## src/rtl/ram_burst_sequencer_pkg.sv

```systemverilog
// Shared definitions for the RAM burst sequencer: FSM state encoding and
// read-path latency. Optional macro RAM_RDREG_EN registers RAM read data
// before it leaves the sequencer, which adds one cycle of read latency.
package ram_seq_pkg;

  typedef enum logic [1:0] {
    stIDLE  = 2'b00,
    stREAD  = 2'b01,
    stWRITE = 2'b10,
    stDRAIN = 2'b11
  } seq_state_t;

`ifdef RAM_RDREG_EN
  localparam int RD_LAT = 2;
`else
  localparam int RD_LAT = 1;
`endif

endpackage

```

## src/rtl/ram_burst_sequencer_if.sv

```systemverilog
// Bundle of the command, write-data, read-response, status and RAM-port
// signals of the burst sequencer. The sequencer uses the slave modport;
// the client and RAM side uses the master modport.
interface ram_burst_sequencer_if #(
  parameter int ADDR_WIDTH = 12,
  parameter int DATA_WIDTH = 8,
  parameter int LEN_WIDTH  = 4
);
  logic                  cmd_valid;
  logic                  cmd_ready;
  logic                  cmd_rdwrn;
  logic [ADDR_WIDTH-1:0] cmd_addr;
  logic [LEN_WIDTH-1:0]  cmd_len;
  logic                  wr_valid;
  logic                  wr_ready;
  logic [DATA_WIDTH-1:0] wr_data;
  logic                  rd_valid;
  logic [DATA_WIDTH-1:0] rd_data;
  logic                  rd_last;
  logic                  done;
  logic                  err;
  logic                  ram_en;
  logic                  ram_we;
  logic [ADDR_WIDTH-1:0] ram_addr;
  logic [DATA_WIDTH-1:0] ram_wrdata;
  logic [DATA_WIDTH-1:0] ram_rddata;

  modport slave (
    input  cmd_valid, cmd_rdwrn, cmd_addr, cmd_len, wr_valid, wr_data, ram_rddata,
    output cmd_ready, wr_ready, rd_valid, rd_data, rd_last, done, err,
           ram_en, ram_we, ram_addr, ram_wrdata
  );

  modport master (
    output cmd_valid, cmd_rdwrn, cmd_addr, cmd_len, wr_valid, wr_data, ram_rddata,
    input  cmd_ready, wr_ready, rd_valid, rd_data, rd_last, done, err,
           ram_en, ram_we, ram_addr, ram_wrdata
  );

endinterface

```

## src/rtl/ram_burst_sequencer_watchdog.sv

```systemverilog
// Write-stall watchdog: counts stalled cycles, clears on demand, and flags
// the stalled cycle that brings the count to all-ones.
module ram_seq_watchdog #(
  parameter int WD_TIMER_WIDTH = 6
) (
  input  logic clk,
  input  logic reset,
  input  logic en_i,
  input  logic clr_i,
  output logic timeout_o
);

  logic [WD_TIMER_WIDTH-1:0] count_q, count_d;

  // Next count: clear wins over increment
  always_comb begin
    count_d = count_q;
    if (clr_i) begin
      count_d = '0;
    end else if (en_i) begin
      count_d = count_q + WD_TIMER_WIDTH'(1);
    end
  end

  // Stall counter register
  always_ff @(posedge clk) begin
    if (reset) begin
      count_q <= '0;
    end else begin
      count_q <= count_d;
    end
  end

  assign timeout_o = en_i & ~clr_i & (&count_d);

endmodule

```

## src/rtl/ram_burst_sequencer.sv

```systemverilog
// Burst sequencer between the arbiter grant side and a single-port
// synchronous RAM. One burst command at a time; reads issue one strobe per
// cycle, writes pass accepted beats straight through to the RAM.
// Optional macro RAM_RDREG_EN: register ram_rddata before rd_data (RD_LAT=2).
module ram_burst_sequencer
  import ram_seq_pkg::*;
#(
  parameter int ADDR_WIDTH     = 12,
  parameter int DATA_WIDTH     = 8,
  parameter int LEN_WIDTH      = 4,
  parameter int WD_TIMER_WIDTH = 6
) (
  input logic                  clk,
  input logic                  reset,
  ram_burst_sequencer_if.slave bus
);

  seq_state_t            state_q, state_d;
  logic [ADDR_WIDTH-1:0] addr_q, addr_d;
  logic [LEN_WIDTH-1:0]  len_q, len_d;
  logic [LEN_WIDTH-1:0]  beat_q, beat_d;

  logic [RD_LAT-1:0]     rd_vld_q;
  logic [RD_LAT-1:0]     rd_last_q;
  logic                  issue_rd;
  logic                  issue_last;

  logic                  wr_beat;
  logic                  wd_en;
  logic                  wd_clr;
  logic                  wd_timeout;

  logic                  rd_valid_w;
  logic                  rd_last_w;
  logic [DATA_WIDTH-1:0] rd_data_w;
  logic                  cmd_ready_w;
  logic                  wr_ready_w;
  logic                  done_w;
  logic                  err_w;
  logic                  ram_en_w;
  logic                  ram_we_w;
  logic [ADDR_WIDTH-1:0] ram_addr_w;
  logic [DATA_WIDTH-1:0] ram_wrdata_w;

  // Watchdog only counts stalls inside a write burst and is held clear elsewhere
  assign wr_beat = (state_q == stWRITE) & bus.wr_valid;
  assign wd_en   = (state_q == stWRITE) & ~bus.wr_valid;
  assign wd_clr  = (state_q != stWRITE) | wr_beat;

  ram_seq_watchdog #(
    .WD_TIMER_WIDTH(WD_TIMER_WIDTH)
  ) u_watchdog (
    .clk      (clk),
    .reset    (reset),
    .en_i     (wd_en),
    .clr_i    (wd_clr),
    .timeout_o(wd_timeout)
  );

  // Outputs are forced low while reset is held so a burst cut short by reset
  // produces no strobe or response in the reset cycle itself
  assign rd_valid_w = rd_vld_q[RD_LAT-1] & ~reset;
  assign rd_last_w  = rd_last_q[RD_LAT-1] & ~reset;

  // FSM next state, address/beat updates and RAM/handshake outputs
  always_comb begin
    state_d      = state_q;
    addr_d       = addr_q;
    len_d        = len_q;
    beat_d       = beat_q;
    cmd_ready_w  = 1'b0;
    wr_ready_w   = 1'b0;
    done_w       = 1'b0;
    err_w        = 1'b0;
    ram_en_w     = 1'b0;
    ram_we_w     = 1'b0;
    ram_addr_w   = '0;
    ram_wrdata_w = '0;
    issue_rd     = 1'b0;
    issue_last   = 1'b0;
    if (!reset) begin
      case (state_q)
        stIDLE: begin
          cmd_ready_w = 1'b1;
          if (bus.cmd_valid) begin
            addr_d  = bus.cmd_addr;
            len_d   = bus.cmd_len;
            beat_d  = '0;
            state_d = bus.cmd_rdwrn ? stREAD : stWRITE;
          end
        end
        stREAD: begin
          ram_en_w   = 1'b1;
          ram_addr_w = addr_q;
          issue_rd   = 1'b1;
          addr_d     = addr_q + ADDR_WIDTH'(1);
          beat_d     = beat_q + LEN_WIDTH'(1);
          if (beat_q == len_q) begin
            issue_last = 1'b1;
            state_d    = stDRAIN;
          end
        end
        stDRAIN: begin
          if (rd_valid_w && rd_last_w) begin
            done_w  = 1'b1;
            state_d = stIDLE;
          end
        end
        stWRITE: begin
          wr_ready_w = 1'b1;
          if (wd_timeout) begin
            err_w   = 1'b1;
            state_d = stIDLE;
          end else if (bus.wr_valid) begin
            ram_en_w     = 1'b1;
            ram_we_w     = 1'b1;
            ram_addr_w   = addr_q;
            ram_wrdata_w = bus.wr_data;
            addr_d       = addr_q + ADDR_WIDTH'(1);
            beat_d       = beat_q + LEN_WIDTH'(1);
            if (beat_q == len_q) begin
              done_w  = 1'b1;
              state_d = stIDLE;
            end
          end
        end
        default: state_d = stIDLE;
      endcase
    end
  end

  // FSM state and burst bookkeeping registers
  always_ff @(posedge clk) begin
    if (reset) begin
      state_q <= stIDLE;
      addr_q  <= '0;
      len_q   <= '0;
      beat_q  <= '0;
    end else begin
      state_q <= state_d;
      addr_q  <= addr_d;
      len_q   <= len_d;
      beat_q  <= beat_d;
    end
  end

  // Read valid/last delay line, one bit per cycle of read latency
  always_ff @(posedge clk) begin
    if (reset) begin
      rd_vld_q  <= '0;
      rd_last_q <= '0;
    end else begin
      rd_vld_q[0]  <= issue_rd;
      rd_last_q[0] <= issue_last;
      for (int i = 1; i < RD_LAT; i++) begin
        rd_vld_q[i]  <= rd_vld_q[i-1];
        rd_last_q[i] <= rd_last_q[i-1];
      end
    end
  end

`ifdef RAM_RDREG_EN
  logic [DATA_WIDTH-1:0] rddata_q;

  // Retime RAM read data to ease the path out of the RAM
  always_ff @(posedge clk) begin
    if (reset) begin
      rddata_q <= '0;
    end else begin
      rddata_q <= bus.ram_rddata;
    end
  end

  assign rd_data_w = reset ? '0 : rddata_q;
`else
  assign rd_data_w = reset ? '0 : bus.ram_rddata;
`endif

  assign bus.cmd_ready  = cmd_ready_w;
  assign bus.wr_ready   = wr_ready_w;
  assign bus.rd_valid   = rd_valid_w;
  assign bus.rd_last    = rd_last_w;
  assign bus.rd_data    = rd_data_w;
  assign bus.done       = done_w;
  assign bus.err        = err_w;
  assign bus.ram_en     = ram_en_w;
  assign bus.ram_we     = ram_we_w;
  assign bus.ram_addr   = ram_addr_w;
  assign bus.ram_wrdata = ram_wrdata_w;

endmodule

```

## src/flat_wrapper.sv

```systemverilog
// flat-port wrapper written by rule: the top's interface ports become plain ports
module ram_burst_sequencer_flat import ram_seq_pkg::*;
#(
  parameter int ADDR_WIDTH     = 12,
  parameter int DATA_WIDTH     = 8,
  parameter int LEN_WIDTH      = 4,
  parameter int WD_TIMER_WIDTH = 6
)
  (clk, reset, bus_cmd_valid, bus_cmd_rdwrn, bus_cmd_addr, bus_cmd_len, bus_wr_valid, bus_wr_data, bus_ram_rddata, bus_cmd_ready, bus_wr_ready, bus_rd_valid, bus_rd_data, bus_rd_last, bus_done, bus_err, bus_ram_en, bus_ram_we, bus_ram_addr, bus_ram_wrdata);
  ram_burst_sequencer_if #(.ADDR_WIDTH(ADDR_WIDTH), .DATA_WIDTH(DATA_WIDTH), .LEN_WIDTH(LEN_WIDTH)) bus_i ();
  input logic clk;
  input logic reset;
  input wire logic [$bits(bus_i.cmd_valid)-1:0] bus_cmd_valid;
  input wire logic [$bits(bus_i.cmd_rdwrn)-1:0] bus_cmd_rdwrn;
  input wire logic [$bits(bus_i.cmd_addr)-1:0] bus_cmd_addr;
  input wire logic [$bits(bus_i.cmd_len)-1:0] bus_cmd_len;
  input wire logic [$bits(bus_i.wr_valid)-1:0] bus_wr_valid;
  input wire logic [$bits(bus_i.wr_data)-1:0] bus_wr_data;
  input wire logic [$bits(bus_i.ram_rddata)-1:0] bus_ram_rddata;
  output wire logic [$bits(bus_i.cmd_ready)-1:0] bus_cmd_ready;
  output wire logic [$bits(bus_i.wr_ready)-1:0] bus_wr_ready;
  output wire logic [$bits(bus_i.rd_valid)-1:0] bus_rd_valid;
  output wire logic [$bits(bus_i.rd_data)-1:0] bus_rd_data;
  output wire logic [$bits(bus_i.rd_last)-1:0] bus_rd_last;
  output wire logic [$bits(bus_i.done)-1:0] bus_done;
  output wire logic [$bits(bus_i.err)-1:0] bus_err;
  output wire logic [$bits(bus_i.ram_en)-1:0] bus_ram_en;
  output wire logic [$bits(bus_i.ram_we)-1:0] bus_ram_we;
  output wire logic [$bits(bus_i.ram_addr)-1:0] bus_ram_addr;
  output wire logic [$bits(bus_i.ram_wrdata)-1:0] bus_ram_wrdata;
  assign bus_i.cmd_valid = bus_cmd_valid;
  assign bus_i.cmd_rdwrn = bus_cmd_rdwrn;
  assign bus_i.cmd_addr = bus_cmd_addr;
  assign bus_i.cmd_len = bus_cmd_len;
  assign bus_i.wr_valid = bus_wr_valid;
  assign bus_i.wr_data = bus_wr_data;
  assign bus_i.ram_rddata = bus_ram_rddata;
  assign bus_cmd_ready = bus_i.cmd_ready;
  assign bus_wr_ready = bus_i.wr_ready;
  assign bus_rd_valid = bus_i.rd_valid;
  assign bus_rd_data = bus_i.rd_data;
  assign bus_rd_last = bus_i.rd_last;
  assign bus_done = bus_i.done;
  assign bus_err = bus_i.err;
  assign bus_ram_en = bus_i.ram_en;
  assign bus_ram_we = bus_i.ram_we;
  assign bus_ram_addr = bus_i.ram_addr;
  assign bus_ram_wrdata = bus_i.ram_wrdata;
  ram_burst_sequencer #(.ADDR_WIDTH(ADDR_WIDTH), .DATA_WIDTH(DATA_WIDTH), .LEN_WIDTH(LEN_WIDTH), .WD_TIMER_WIDTH(WD_TIMER_WIDTH)) u_core (.clk(clk), .reset(reset), .bus(bus_i));
endmodule
```

## config.mk

```make
export PLATFORM = ihp-sg13g2
export DESIGN_NAME = ram_burst_sequencer_flat
export DESIGN_NICKNAME = d
export VERILOG_FILES = /design/src/rtl/ram_burst_sequencer_pkg.sv /design/src/rtl/ram_burst_sequencer_if.sv /design/src/rtl/ram_burst_sequencer_watchdog.sv /design/src/rtl/ram_burst_sequencer.sv /design/src/flat_wrapper.sv
export SDC_FILE = /design/constraint.sdc
export NUM_CORES = 1
export LEC_CHECK = 0
export BUFFER_PORTS_ARGS = -buffer_cell sg13g2_buf_2
export CAP_MARGIN = 5
export CORE_ASPECT_RATIO = 0.7
export CORE_MARGIN = 35
export CORE_UTILIZATION = 52
export DETAILED_ROUTE_END_ITERATION = 12
export HOLD_SLACK_MARGIN = 0.1
export PLACE_DENSITY = 0.83
export SYNTH_ARGS = -nofsm -noshare
export SYNTH_HDL_FRONTEND = slang
export SYNTH_SLANG_ARGS = --single-unit
```

## constraint.sdc

```tcl
create_clock -name clk -period 1.6 [get_ports clk]
set_clock_uncertainty 0.05 [all_clocks]
set_input_delay 0.08 -clock clk [delete_from_list [all_inputs] [get_ports clk]]
set_output_delay 0.08 -clock clk [all_outputs]
set_load 0.05 [all_outputs]
```

==> Word level (Yosys, flattened, before mapping) <==
Cells that the tools add are included.
W data, S select, Z words.
{ "classes": {"n_addsub": 3, "eq_ne": 12, "n_mux": 47, "bitwise_logic": 11, "n_reduce_logical": 8} }
{ "ops": {"columns": ["op", "n"], "rows": [
  ["$mux W12", 6],
  ["$mux W8", 5],
  ["$pmux W12 S3", 1],
  ["$pmux W12 S2", 1],
  ["$mux W1", 18],
  ["$mux W2", 7],
  ["$add A12 B1 Y12 const B", 1],
  ["$mux W4", 3],
  ["$mux W6", 2],
  ["$pmux W4 S3", 1],
  ["$ne A2 B2 Y1 const B", 4],
  ["$pmux W2 S4", 1],
  ["$add A6 B1 Y6 const B", 1],
  ["$and A1 B1 Y1", 6],
  ["$ne A3 B3 Y1 const B", 2],
  ["$reduce_and A6 Y1", 1],
  ["$reduce_and A5 Y1", 1],
  ["$add A4 B1 Y4 const B", 1],
  ["$eq A2 B2 Y1 const B", 2],
  ["$eq A4 B4 Y1", 1],
  ["$ne A2 B1 Y1 const B", 2],
  ["$not A1 Y1", 4],
  ["$pmux W1 S2", 2],
  ["$reduce_and A4 Y1", 1],
  ["7 further kinds", 7]
]} }
{ "totals": {"reg_bits": 30, "input_bits": 37, "elab_cells": 88} }

==> Depth between registers and ports, before layout <==
Gate-level depths: netlist of the first run.
{ "depth": {"depth_word": 9, "ltp_mapped": 7, "mapped_depth_nobuf": 5} }

==> Cells and area by module <==
Synthesis of the first run repeated with hierarchy kept, for this count alone.
{ "hier_totals": {"hier_cells": 262, "hier_area_um2": 3764.7} }
{ "modules_own_cells": {"columns": ["mod", "instances", "cells_per_inst", "area_each_um2", "seq_area_each_um2"], "rows": [
  ["ram_burst_sequencer", 1, 230, 3225.8, 1175.7],
  ["ram_seq_watchdog", 1, 32, 538.9, 293.9]
]} }

==> Worst setup path after synthesis of the first run <==
No wires, ideal clock.
{ "synth_path": {"path_kind": "register -> output", "start": "register u_core.state_q[1]", "end": "output bus_err", "t_arrival_ns": 1.800, "required_ns": 1.470, "path_slack_ns": -0.330, "path_stages_with_launch": 6, "n_path_buf": 1, "path_cell_list": "dfrbpq_1 > buf_4 > inv_1 > nor3_1 > nand2_1 > nor3_1"} }
{ "synth_via": {"elab_chain_cells": 9, "word_cells_on_any_way": 14} }
{ "synth_rtl": {"columns": ["item", "line", "rtl"], "rows": [
  ["from (decl)", "ram_burst_sequencer.sv:18", "seq_state_t state_q, state_d;"],
  ["from (signal assigned)", "ram_burst_sequencer.sv:135", "state_q <= stIDLE;"],
  ["from (signal assigned)", "ram_burst_sequencer.sv:140", "state_q <= state_d;"],
  ["$eq A2 B2 Y1", "ram_burst_sequencer.sv:46, ram_burst_sequencer.sv:47, ram_burst_sequencer.sv:82", null],
  ["$and A1 B1 Y1, on equally long branches", "ram_burst_sequencer.sv:47, ram_burst_sequencer.sv:46", null],
  ["$mux W6 or $or A1 B1 Y1 (tied branches)", "ram_burst_sequencer_watchdog.sv:20, ram_burst_sequencer.sv:48", null],
  ["$mux W6 or $not A1 Y1 (tied branches)", "ram_burst_sequencer_watchdog.sv:18, ram_burst_sequencer_watchdog.sv:34", null],
  ["$reduce_and A6 Y1 or $and A1 B1 Y1 (tied branches)", "ram_burst_sequencer_watchdog.sv:34", "assign timeout_o = en_i & ~clr_i & (&count_d);"],
  ["$and A1 B1 Y1", "ram_burst_sequencer_watchdog.sv:34", null],
  ["$mux W1", "ram_burst_sequencer.sv:111", "if (wd_timeout) begin"],
  ["$mux W1 (*)", "ram_burst_sequencer.sv:82", "case (state_q)"],
  ["$mux W1 (*)", "ram_burst_sequencer.sv:81", "if (!reset) begin"],
  ["to (decl)", "flat_wrapper.sv:26", "output wire logic [$bits(bus_i.err)-1:0] bus_err;"]
]} }
Every way passes the cells marked *; elsewhere a longest branch is shown, timed or not.

==> Worst setup path in the final report of the first run <==
{ "layout_path": {"start": "register u_core.state_q[1]", "end": "output bus_ram_addr[4]"} }
{ "layout_via": {"elab_chain_cells": 9, "word_cells_on_any_way": 15} }
{ "layout_rtl": {"columns": ["item", "line", "rtl"], "rows": [
  ["$eq A2 B2 Y1", "ram_burst_sequencer.sv:46, ram_burst_sequencer.sv:47, ram_burst_sequencer.sv:82", null],
  ["$and A1 B1 Y1, on equally long branches", "ram_burst_sequencer.sv:47, ram_burst_sequencer.sv:46", null],
  ["$mux W6 or $or A1 B1 Y1 (tied branches)", "ram_burst_sequencer_watchdog.sv:20, ram_burst_sequencer.sv:48", null],
  ["$mux W6 or $not A1 Y1 (tied branches)", "ram_burst_sequencer_watchdog.sv:18, ram_burst_sequencer_watchdog.sv:34", null],
  ["$reduce_and A6 Y1 or $and A1 B1 Y1 (tied branches)", "ram_burst_sequencer_watchdog.sv:34", null],
  ["$and A1 B1 Y1", "ram_burst_sequencer_watchdog.sv:34", null],
  ["$mux W12", "ram_burst_sequencer.sv:111", null],
  ["$pmux W12 S2 (*)", "ram_burst_sequencer.sv:82", null],
  ["$mux W12 (*)", "ram_burst_sequencer.sv:81", null],
  ["to (decl)", "flat_wrapper.sv:29", "output wire logic [$bits(bus_i.ram_addr)-1:0] bus_ram_addr;"]
]} }
Marks and branches as above.

==> results of run 1 <==
## flip-flops by register name, indices dropped and copies added, names as in the netlist
register                   flops
u_core.beat_q                  4
u_core.rd_vld_q                1
u_core.state_q                 2
u_core.rd_last_q               1
u_core.u_watchdog.count_q      6
u_core.addr_q                 12
u_core.len_q                   4
## area by class of cell
type | count | area share
Inverter | 10 | 0.0117
Tie cell | 30 | 0.0455
Multi-Input combinational cell | 203 | 0.403
Sequential cell | 30 | 0.307
Clock buffer | 9 | 0.0273
Clock inverter | 2 | 0.00227
Timing Repair Buffer | 103 | 0.203
## report_power, final
group          switching, uW  internal (uW)
registers               58.7           1130
logic                    344            227
clock network            182            209
total                    585           1560
## per-stage QoR
step	worst slack, ns	hold slack [ns]	cells
after floorplan	0.0102	0.136	289
after global placement	0.316	0.202	367
after detailed placement	0.264	0.206	367
after CTS	0.0466	0.101	387
after global routing	0.0109	0.107	387
final	0.122	0.105	387
## path summary, 6_finish.rpt
kind / endpoint / cells past startpoint / slack, ns / startpoint
setup reg to reg: u_core.addr_q[0]$_SDFFE_PP0P_ / 6 / 0.25 / u_core.state_q[0]$_SDFFE_PP0P_
hold reg to reg: u_core.u_watchdog.count_q[0]$_SDFF_PP0_ / 1 / 0.23 / u_core.u_watchdog.count_q[0]$_SDFF_PP0_
setup / recovery: bus_ram_addr[4] / 7 / 0.12 / u_core.state_q[1]$_SDFFE_PP0P_
hold / removal: u_core.addr_q[2]$_SDFFE_PP0P_ / 5 / 0.10 / bus_cmd_addr[2]
## logic make-up (layout without fill, tap and decap cells)
family | count (synthesis) | after routing | synth area share
and+or+nand+nor | 133 | 133 | 0.324
AOI/OAI and AO/OA | 58 | 58 | 0.159
DFF | 30 | 30 | 0.409
buffers and inverters | 26 | 124 | 0.0560
xor gates and xnor gates | 11 | 11 | 0.0444
other | 1 | 30 | 0.00202
muxes | 1 | 1 | 0.00505
## per-layer routing
metal / vias up / routed length, um / GRT usage
Metal1: 1138 / - / -
Metal2: 923 / 5110 / 0.131
Metal3: 28 / 4060 / 0.0823
Metal4: 0 / 122 / 0.000185
Metal5: - / 0 / 0
## worst register-to-register path, stage by stage, from the launching register on
cell	delay (ns)
dfrbpq_1	0.28
xnor2_1	0.29
buf_1	0.22
buf_1	0.14
nand2_1	0.06
and3_1	0.09
nor3_1	0.08
## timing repair
item                                   in CTS  in global routing
hold buffers                                9                  0
gates resized for setup                     0                  4
setup endpoints to repair                   0                 20
endpoints found under the hold margin      10                  0
## cells in the final DEF (no fill, tap or decap), drive strengths merged, types with 3 or more instances in the layout
cell type | Yosys | layout
a21oi | 24 | 24
nand3 | 5 | 5
inv | 10 | 12
dlygate4sd3 | 0 | 9
xnor2 | 7 | 7
a22oi | 9 | 9
tiehi | 1 | 30
nor4 | 4 | 4
nand2b | 9 | 9
and4 | 3 | 3
nand4 | 7 | 7
dfrbpq | 30 | 30
buf | 16 | 103
nand2 | 23 | 23
xor2 | 4 | 4
a21o | 4 | 4
and2 | 15 | 15
nor2 | 30 | 30
nor3 | 13 | 13
o21ai | 19 | 19
nor2b | 21 | 21
==> summary.md, run 1 <==
| Metric | Value |
|---|---|
| Via count | ~2.1k |
| Largest net degree at the start of global routing | 9 |
| Clock Sinks | 30 |
| Area fraction of the dominant cell type after synthesis | 0.409 |
| Routability Congestion | approximately 0.56 |
| Row Count | 17 |
| First-pass GRT wire length | 13700 um |
| Peak supply drop | 0.00668 V |
| Number of global-route vias before repair | 2164 |
| Per-cell routed wire length | 24.0 um |
| Layout fillers | 350 |
| TritonRoute pass-1 iters | 4 |
| Critical path's largest stage delay | 0.25 ns |
| Setup CP Type | reg2out |
| Cell area after layout | about 0.0048 mm^2 |
| H-tree levels | 3 |
| Endpoints failing setup | 0 |
| Placed instance area | 0.00449 mm^2 |
| Power density cells | 448 mW/mm^2 |
| Tap cell count | 0 |
| Critical path's top delay family | simple AND/OR/NAND/NOR gates |
| Min Tclk post-route | 1.48 ns |
| Crit share post-route | 0.924 |
| Pins over their fanout limit | 0 |
| DIE AREA | 0.0236 mm^2 |
| Post-CTS Setup Inserts | 0 |
| Crit-path cells | inv_2, nor3_2, and2_1, nor2_1, buf_2, nor2_1, buf_4 |
| Worst hold path type | in2reg |
| I/O pin count | 73 |
| Top cell type by total area after synthesis | dfrbpq_1 |
| Synthesized flop and latch total | 30 |
| RSZ-0062 raised after global routing | false |
| Die height | between 100 and 150 um |
| Final Hold Viols | 0 |
| Clock Latency Late Sink | approximately 0.22 ns |
| Setup crit start kind | flip-flop |
| Setup TNS | 0 ns |
| Total grt overflow | 0 |
| Antenna viol nets, final | 0 |
| Synth top cells by count | dfrbpq_1, nor2_1, a21oi_1, nand2_1, nor2b_1 |
| Antenna cells | 0 |
| Syn. warnings | 1 |
| Power Total | between 2000 and 2500 uW |
| Rel. slew slack | 0.865 |
| CTS root buf | buf_4 |
| DR iter-0 viols | 72 |
| Clk buf depth | 2 |
| Initial Util | 0.566 |
| Worst-Margin Slew | 0.339 ns |
| Num CTS Buffers | 9 |
| Mapped cell area | 0.00359 mm^2 |
| Port buffer count | 72 |
| Detailed Place HPWL | 7600 um |
| Post-DR vias/cell | around 5.4 |
| Most used DFF post-synth | dfrbpq_1 |
| Final wirelength | 9290 um |
| Avg Cell Area, Syn | 13.8 um^2 |
| Cells after Synth | 260 |
| CTS tree | built |
| Antenna violations before repair | 0 |
| Status | finished clean |
| Element type at the critical path end | primary output |
| Crit path buffers/inverters | 3 |
| Area grow syn2layout | 33.2% |
| Largest cells by area after synthesis | dfrbpq_1, nor2_1, a21oi_1 |
| Storage cell area | around 0.0015 mm^2 |
| Die width | 169 um |
| Total Nets Final | between 400 and 500 |
| Core area | 0.00635 mm^2 |
| Pleak | 0.113 uW |
| Slowest-stage cell, CP | dfrbpq_1 |
| Area of the multi-input gates | 0.00193 mm^2 |
| Post-synthesis sequential area ratio | 0.409 |
| All-Layer GR Usage | 0.0522 |
| Reg clk slew, reported paths | approximately 0.040 ns |
| Residual DRC | 0 |
| Max FO, Critical Path | 8 |
| CP most frequent cell | nor2_1 |
| Critical path required time | 1.47 ns |
| Fin. max-slew vios | 0 |
| MaxCap Viol Count | 0 |
| Max Clock Freq | 677 MHz |
| Worst EP arrival | 1.35 ns |
| Share of cells above drive strength 1 | 0.225 |
| Layout Utilization | 0.754 |
| Unique masters post-synth | 28 |
Power figures use the tool's default switching activity.
==> run 2, diff against run 1 <==
--- a/config.mk
+++ b/config.mk
@@ -13,6 +13,7 @@
 export DETAILED_ROUTE_END_ITERATION = 12
 export HOLD_SLACK_MARGIN = 0.1
 export PLACE_DENSITY = 0.83
+export RECOVER_POWER = 50
 export SYNTH_ARGS = -nofsm -noshare
 export SYNTH_HDL_FRONTEND = slang
 export SYNTH_SLANG_ARGS = --single-unit
==> summary.md, run 2 (same netlist as run 1, synthesis figures left out) <==
| Metric | Value |
|---|---|
| Total grt overflow | 0 |
| Max FO, Critical Path | 8 |
| Cell area after layout | 0.00476 mm^2 |
| Reg power frac | 0.553 |
| Worst-Margin Slew | 0.395 ns |
| Power Total | 2140 uW |
| Int Pwr | roughly 1600 uW |
| Setup TNS | 0 ns |
| Biggest register | u_core.addr_q |
| Area of the multi-input gates | between 0.0015 and 0.002 mm^2 |
| DR iter-0 viols | 41 |
| Port buffer count | 72 |
| Largest net degree at the start of global routing | 9 |
| Final Hold Viols | 0 |
| RSZ-0062 raised after global routing | false |
| CTS root buf | buf_4 |
| Sw frac | 0.273 |
| Post-DR vias/cell | 5.39 |
| Residual DRC | 0 |
| Most frequent cells in the layout | buf_2, buf_1, nor2_1, dfrbpq_1, tiehi |
| Metal3 wire length | 3990 um |
| Metal2 wire length | approximately 5000 um |
| CTS tree | built |
| Clock Latency Late Sink | 0.22 ns |
| Antenna viol nets, final | 0 |
| Antenna cells | 0 |
| Most common library cell in the layout ignoring fill and taps | buf_2 |
| I/O pin count | 73 |
| Power density cells | 450 mW/mm^2 |
| Setup CP Type | reg2out |
| Routability Congestion | between 0.5 and 0.6 |
| Initial Util | 0.566 |
| Setup crit start kind | flip-flop |
| Post-CTS Setup Inserts | 0 |
| Pleak | 0.113 uW |
| Top routing layer in use | Metal5 |
| Placed instance area | 0.00449 mm^2 |
| Fin. max-slew vios | 0 |
| Max Clock Freq | 674 MHz |
| Area grow syn2layout | 32.4% |
| First-pass GRT wire length | 13700 um |
| Largest regs | u_core.addr_q (12), u_core.u_watchdog.count_q (6) |
| Peak supply drop | 0.00668 V |
| P_sw | 584 uW |
| Worst hold path type | in2reg |
| Per-cell routed wire length | about 24 um |
| Clk buf depth | 2 |
| Min Tclk post-route | around 1.5 ns |
| Endpoints failing setup | 0 |
| Comb pwr share | 0.265 |
| Total Nets Final | 424 |
| Row Count | 17 |
| Num CTS Buffers | 9 |
| TritonRoute pass-1 iters | 4 |
| Die width | 169 um |
| Clock Sinks | 30 |
| Storage cell area | 0.00147 mm^2 |
| Layout fillers | 358 |
| Via count | between 2k and 2.5k |
| Pins over their fanout limit | 0 |
| Critical path required time | 1.47 ns |
| Number of global-route vias before repair | roughly 2.2k |
| Detailed Place HPWL | 7600 um |
| MaxCap Viol Count | 0 |
| Status | finished clean |
| Core area | 0.00635 mm^2 |
| Reg clk slew, reported paths | 0.04 ns |
| Die height | 140 um |
| Tap cell count | 0 |
| Final wirelength | 9300 um |
| Worst EP arrival | 1.35 ns |
| All-Layer GR Usage | 0.0522 |
| Antenna violations before repair | 0 |
| Rel. slew slack | 0.843 |
| Clk pwr share | 0.182 |
| Crit share post-route | 0.927 |
| Element type at the critical path end | primary output |
| Share of cells above drive strength 1 | 0.189 |
| DIE AREA | 0.0236 mm^2 |
| Max reg flops | 12 |
| H-tree levels | 3 |
| Metal4 Routed Length | about 130 um |
-- run 2: cell types whose count changed in the layout (fill, tap and decap cells not counted) --
cell | previous run | this run
nor3_1 | 10 | 11
buf_1 | 21 | 34
nor3_2 | 3 | 2
buf_2 | 71 | 58
-- run 2: through the flow --
stage	hold slack, ns	setup slack (ns)	util	std cells
3_5_place_dp	0.206	0.264	0.706	367
3_3_place_gp	0.202	0.316	0.706	367
4_1_cts	0.101	0.0466	0.751	387
5_1_grt	0.107	0.0227	0.749	387
6_report	0.106	0.117	0.749	387
2_1_floorplan	0.136	0.0102	-	289
-- run 2: power groups by stage --
stage	sequential (uW)	combinational [uW]	clock [uW]
finish	1190	567	390
global route	1190	625	425
CTS	1180	568	402
detailed placement	1190	551	0
global placement	1190	540	0
floorplan	1170	424	0
-- run 2: worst paths after layout --
kind	from	endpoint	slack (ns)	cells past startpoint
worst min register to register	u_core.u_watchdog.count_q[0]$_SDFF_PP0_	u_core.u_watchdog.count_q[0]$_SDFF_PP0_	0.23	1
worst min-delay path	bus_cmd_addr[2]	u_core.addr_q[2]$_SDFFE_PP0P_	0.11	5
worst max register to register	u_core.addr_q[5]$_SDFFE_PP0P_	u_core.addr_q[10]$_SDFFE_PP0P_	0.23	5
worst max-delay path	u_core.state_q[1]$_SDFFE_PP0P_	bus_ram_addr[8]	0.12	7
-- run 2: worst max-delay path, stage by stage, from the launching register on --
cell and delay (ns):
dfrbpq_1 0.25, inv_2 0.11, nor3_2 0.16, and2_1 0.17
nor2_1 0.08, buf_2 0.13, nor2_1 0.07, buf_2 0.16
-- run 2: final cells by class --
| class | instances | share of cell area |
|---|---|---|
| multi-input combinational | 203 | 0.404 |
| sequential | 30 | 0.309 |
| timing repair buffer | 103 | 0.199 |
| tie | 30 | 0.0458 |
| clock buffer | 9 | 0.0275 |
| inverter | 10 | 0.0118 |
| clock inverter | 2 | 0.00229 |
-- run 2: layer usage --
metal / global-route usage / up-vias
Metal3: 0.0823 / 32
Metal2: 0.131 / 911
Metal5: 0 / -
Metal1: - / 1137
Metal4: 0.000185 / 4
-- run 2: what timing repair did --
item	4_1_cts	5_1_grt
setup endpoints to repair	0	20
hold buffers	9	0
hold endpoints to repair	10	0
gates resized for setup	0	4
==> run 3, diff against run 2 <==
--- a/config.mk
+++ b/config.mk
@@ -5,14 +5,14 @@
 export SDC_FILE = /design/constraint.sdc
 export NUM_CORES = 1
 export LEC_CHECK = 0
-export BUFFER_PORTS_ARGS = -buffer_cell sg13g2_buf_2
 export CAP_MARGIN = 5
 export CORE_ASPECT_RATIO = 0.7
 export CORE_MARGIN = 35
-export CORE_UTILIZATION = 52
+export CORE_UTILIZATION = 54
 export DETAILED_ROUTE_END_ITERATION = 12
+export DONT_BUFFER_PORTS = 1
 export HOLD_SLACK_MARGIN = 0.1
-export PLACE_DENSITY = 0.83
+export PLACE_DENSITY = 0.73
 export RECOVER_POWER = 50
 export SYNTH_ARGS = -nofsm -noshare
 export SYNTH_HDL_FRONTEND = slang
==> summary.md, run 3 (same netlist as run 1, synthesis figures left out) <==
| Metric | Value |
|---|---|
| Status | finished clean |
| Power density cells | around 440 mW/mm^2 |
| Per-cell routed wire length | 26.9 um |
| Max reg flops | 12 |
| Final Hold Viols | 0 |
| Detailed Place HPWL | 7310 um |
| DIE AREA | 0.0232 mm^2 |
| Post-DR vias/cell | 5.75 |
| Share of cells above drive strength 1 | 0.127 |
| Largest regs | u_core.addr_q (12), u_core.u_watchdog.count_q (6) |
| Residual DRC | 0 |
| Worst EP arrival | about 1.4 ns |
| TritonRoute pass-1 iters | 4 |
| Clock Sinks | 30 |
| RSZ-0062 raised after global routing | false |
| Setup CP Type | in2out |
| Row Count | 17 |
| First-pass GRT wire length | between 10000 and 15000 um |
| Num CTS Buffers | 9 |
| Pins over their fanout limit | 0 |
| Rel. slew slack | 0.808 |
| Reg power frac | 0.544 |
| Power Total | about 2200 uW |
| DR iter-0 viols | 92 |
| Number of global-route vias before repair | 2031 |
| Largest net degree at the start of global routing | 24 |
| Biggest register | u_core.addr_q |
| Sw frac | 0.272 |
| Crit share post-route | 0.951 |
| Antenna violations before repair | 0 |
| Pleak | 0.124 uW |
| Worst hold path type | in2reg |
| Max FO, Critical Path | 14 |
| Routability Congestion | 0.576 |
| Port buffer count | 0 |
| Initial Util | 0.574 |
| Critical path required time | 1.47 ns |
| Layout fillers | 269 |
| Antenna viol nets, final | 0 |
| Total Nets Final | 391 |
| Reg clk slew, reported paths | ~0.04 ns |
| Max Clock Freq | 657 MHz |
| CTS tree | built |
| Endpoints failing setup | 0 |
| Element type at the critical path end | primary output |
| Gr busiest metal | Metal2 |
| Post-CTS Setup Inserts | 0 |
| P_sw | 594 uW |
| Setup TNS | 0 ns |
| Min Tclk post-route | 1.52 ns |
| Die height | 138 um |
| Clk pwr share | 0.177 |
| Final wirelength | 9520 um |
| MaxCap Viol Count | 0 |
| Total grt overflow | 0 |
| Via count | 2036 |
| CTS root buf | buf_4 |
| Die width | 168 um |
| Core area | 0.00626 mm^2 |
| Clk buf depth | 2 |
| H-tree levels | 3 |
| Metal4 usage | 0 |
| Peak supply drop | 0.00432 V |
| I/O pin count | 73 |
| Most frequent cells in the layout | dfrbpq_1, tiehi, nor2_1 |
| Layout Utilization | 0.785 |
| All-Layer GR Usage | 0.0542 |
| Clock Latency Late Sink | 0.22 ns |
| Antenna cells | 0 |
| Int Pwr | 1590 uW |
| Fin. max-slew vios | 0 |
| Area grow syn2layout | 36.7% |
| Metal2 global-route usage | 0.131 |
| Setup crit start kind | input port |
| Worst-Margin Slew | 0.482 ns |
| Tap cell count | 0 |
| Metal3 GRT Util | 0.0903 |
| Comb pwr share | 0.279 |
run 3: cell types whose count changed in the layout (fill, tap and decap cells not counted), sizes merged:
cell / delta
buf: -46
dlygate4sd3: +13
run 3: path summary, 6_finish.rpt:
path	startpoint	to	slack, ns	cells past startpoint
min reg2reg	u_core.u_watchdog.count_q[0]$_SDFF_PP0_	u_core.u_watchdog.count_q[0]$_SDFF_PP0_	0.24	1
max reg2reg	u_core.state_q[0]$_SDFFE_PP0P_	u_core.addr_q[0]$_SDFFE_PP0P_	0.08	7
max	reset	bus_ram_addr[10]	0.08	9
min	bus_wr_valid	u_core.beat_q[3]$_SDFFE_PP0P_	0.13	4
run 3: worst max-delay path, cell delays in order:
cell and delay [ns]:
dlygate4sd3_1 0.40, buf_4 0.12, buf_2 0.13, buf_2 0.14
nor2_1 0.11, nor2_2 0.08, buf_1 0.12, nor2_1 0.11
buf_8 0.12
run 3: timing repair:
| action | in CTS | in global routing |
|---|---|---|
| setup endpoints to repair | 0 | 14 |
| gates resized for setup | 0 | 11 |
| hold buffers | 22 | 0 |
| hold endpoints to repair | 24 | 0 |
run 3: metal layers:
layer	routed length, um	share of wire
Metal5	55	0.0058
Metal3	4420	0.46
Metal2	4830	0.51
Metal4	215	0.023
run 3: final cells by class:
type / instances / area (um^2) / share of cell area
Sequential cell: 30 / 1470 / 0.299
Inverter: 10 / 54.4 / 0.0111
Clock buffer: 9 / 131 / 0.0266
Multi-Input combinational cell: 203 / 1940 / 0.394
Tie cell: 30 / 218 / 0.0443
Clock inverter: 2 / 10.9 / 0.00222
Timing Repair Buffer: 70 / 1090 / 0.222
run 3: power groups by stage:
| stage | combinational (uW) | clock [uW] | sequential, uW |
|---|---|---|---|
| after global placement | 538 | 0 | 1190 |
| after floorplan | 424 | 0 | 1170 |
| final | 609 | 387 | 1190 |
| after global routing | 656 | 423 | 1190 |
| after detailed placement | 549 | 0 | 1200 |
| after CTS | 601 | 400 | 1190 |
run 3: through the flow:
step | instance area [um^2] | setup slack, ns | instances | hold WS [ns]
6_report | 4910 | 0.0786 | 354 | 0.128
3_3_place_gp | 4390 | 0.314 | 318 | 0.101
5_1_grt | 4910 | 0.00160 | 354 | 0.126
4_1_cts | 4890 | 0.00767 | 351 | 0.114
3_5_place_dp | 4390 | 0.293 | 318 | 0.103
2_1_floorplan | 3820 | 0.0102 | 289 | 0.136
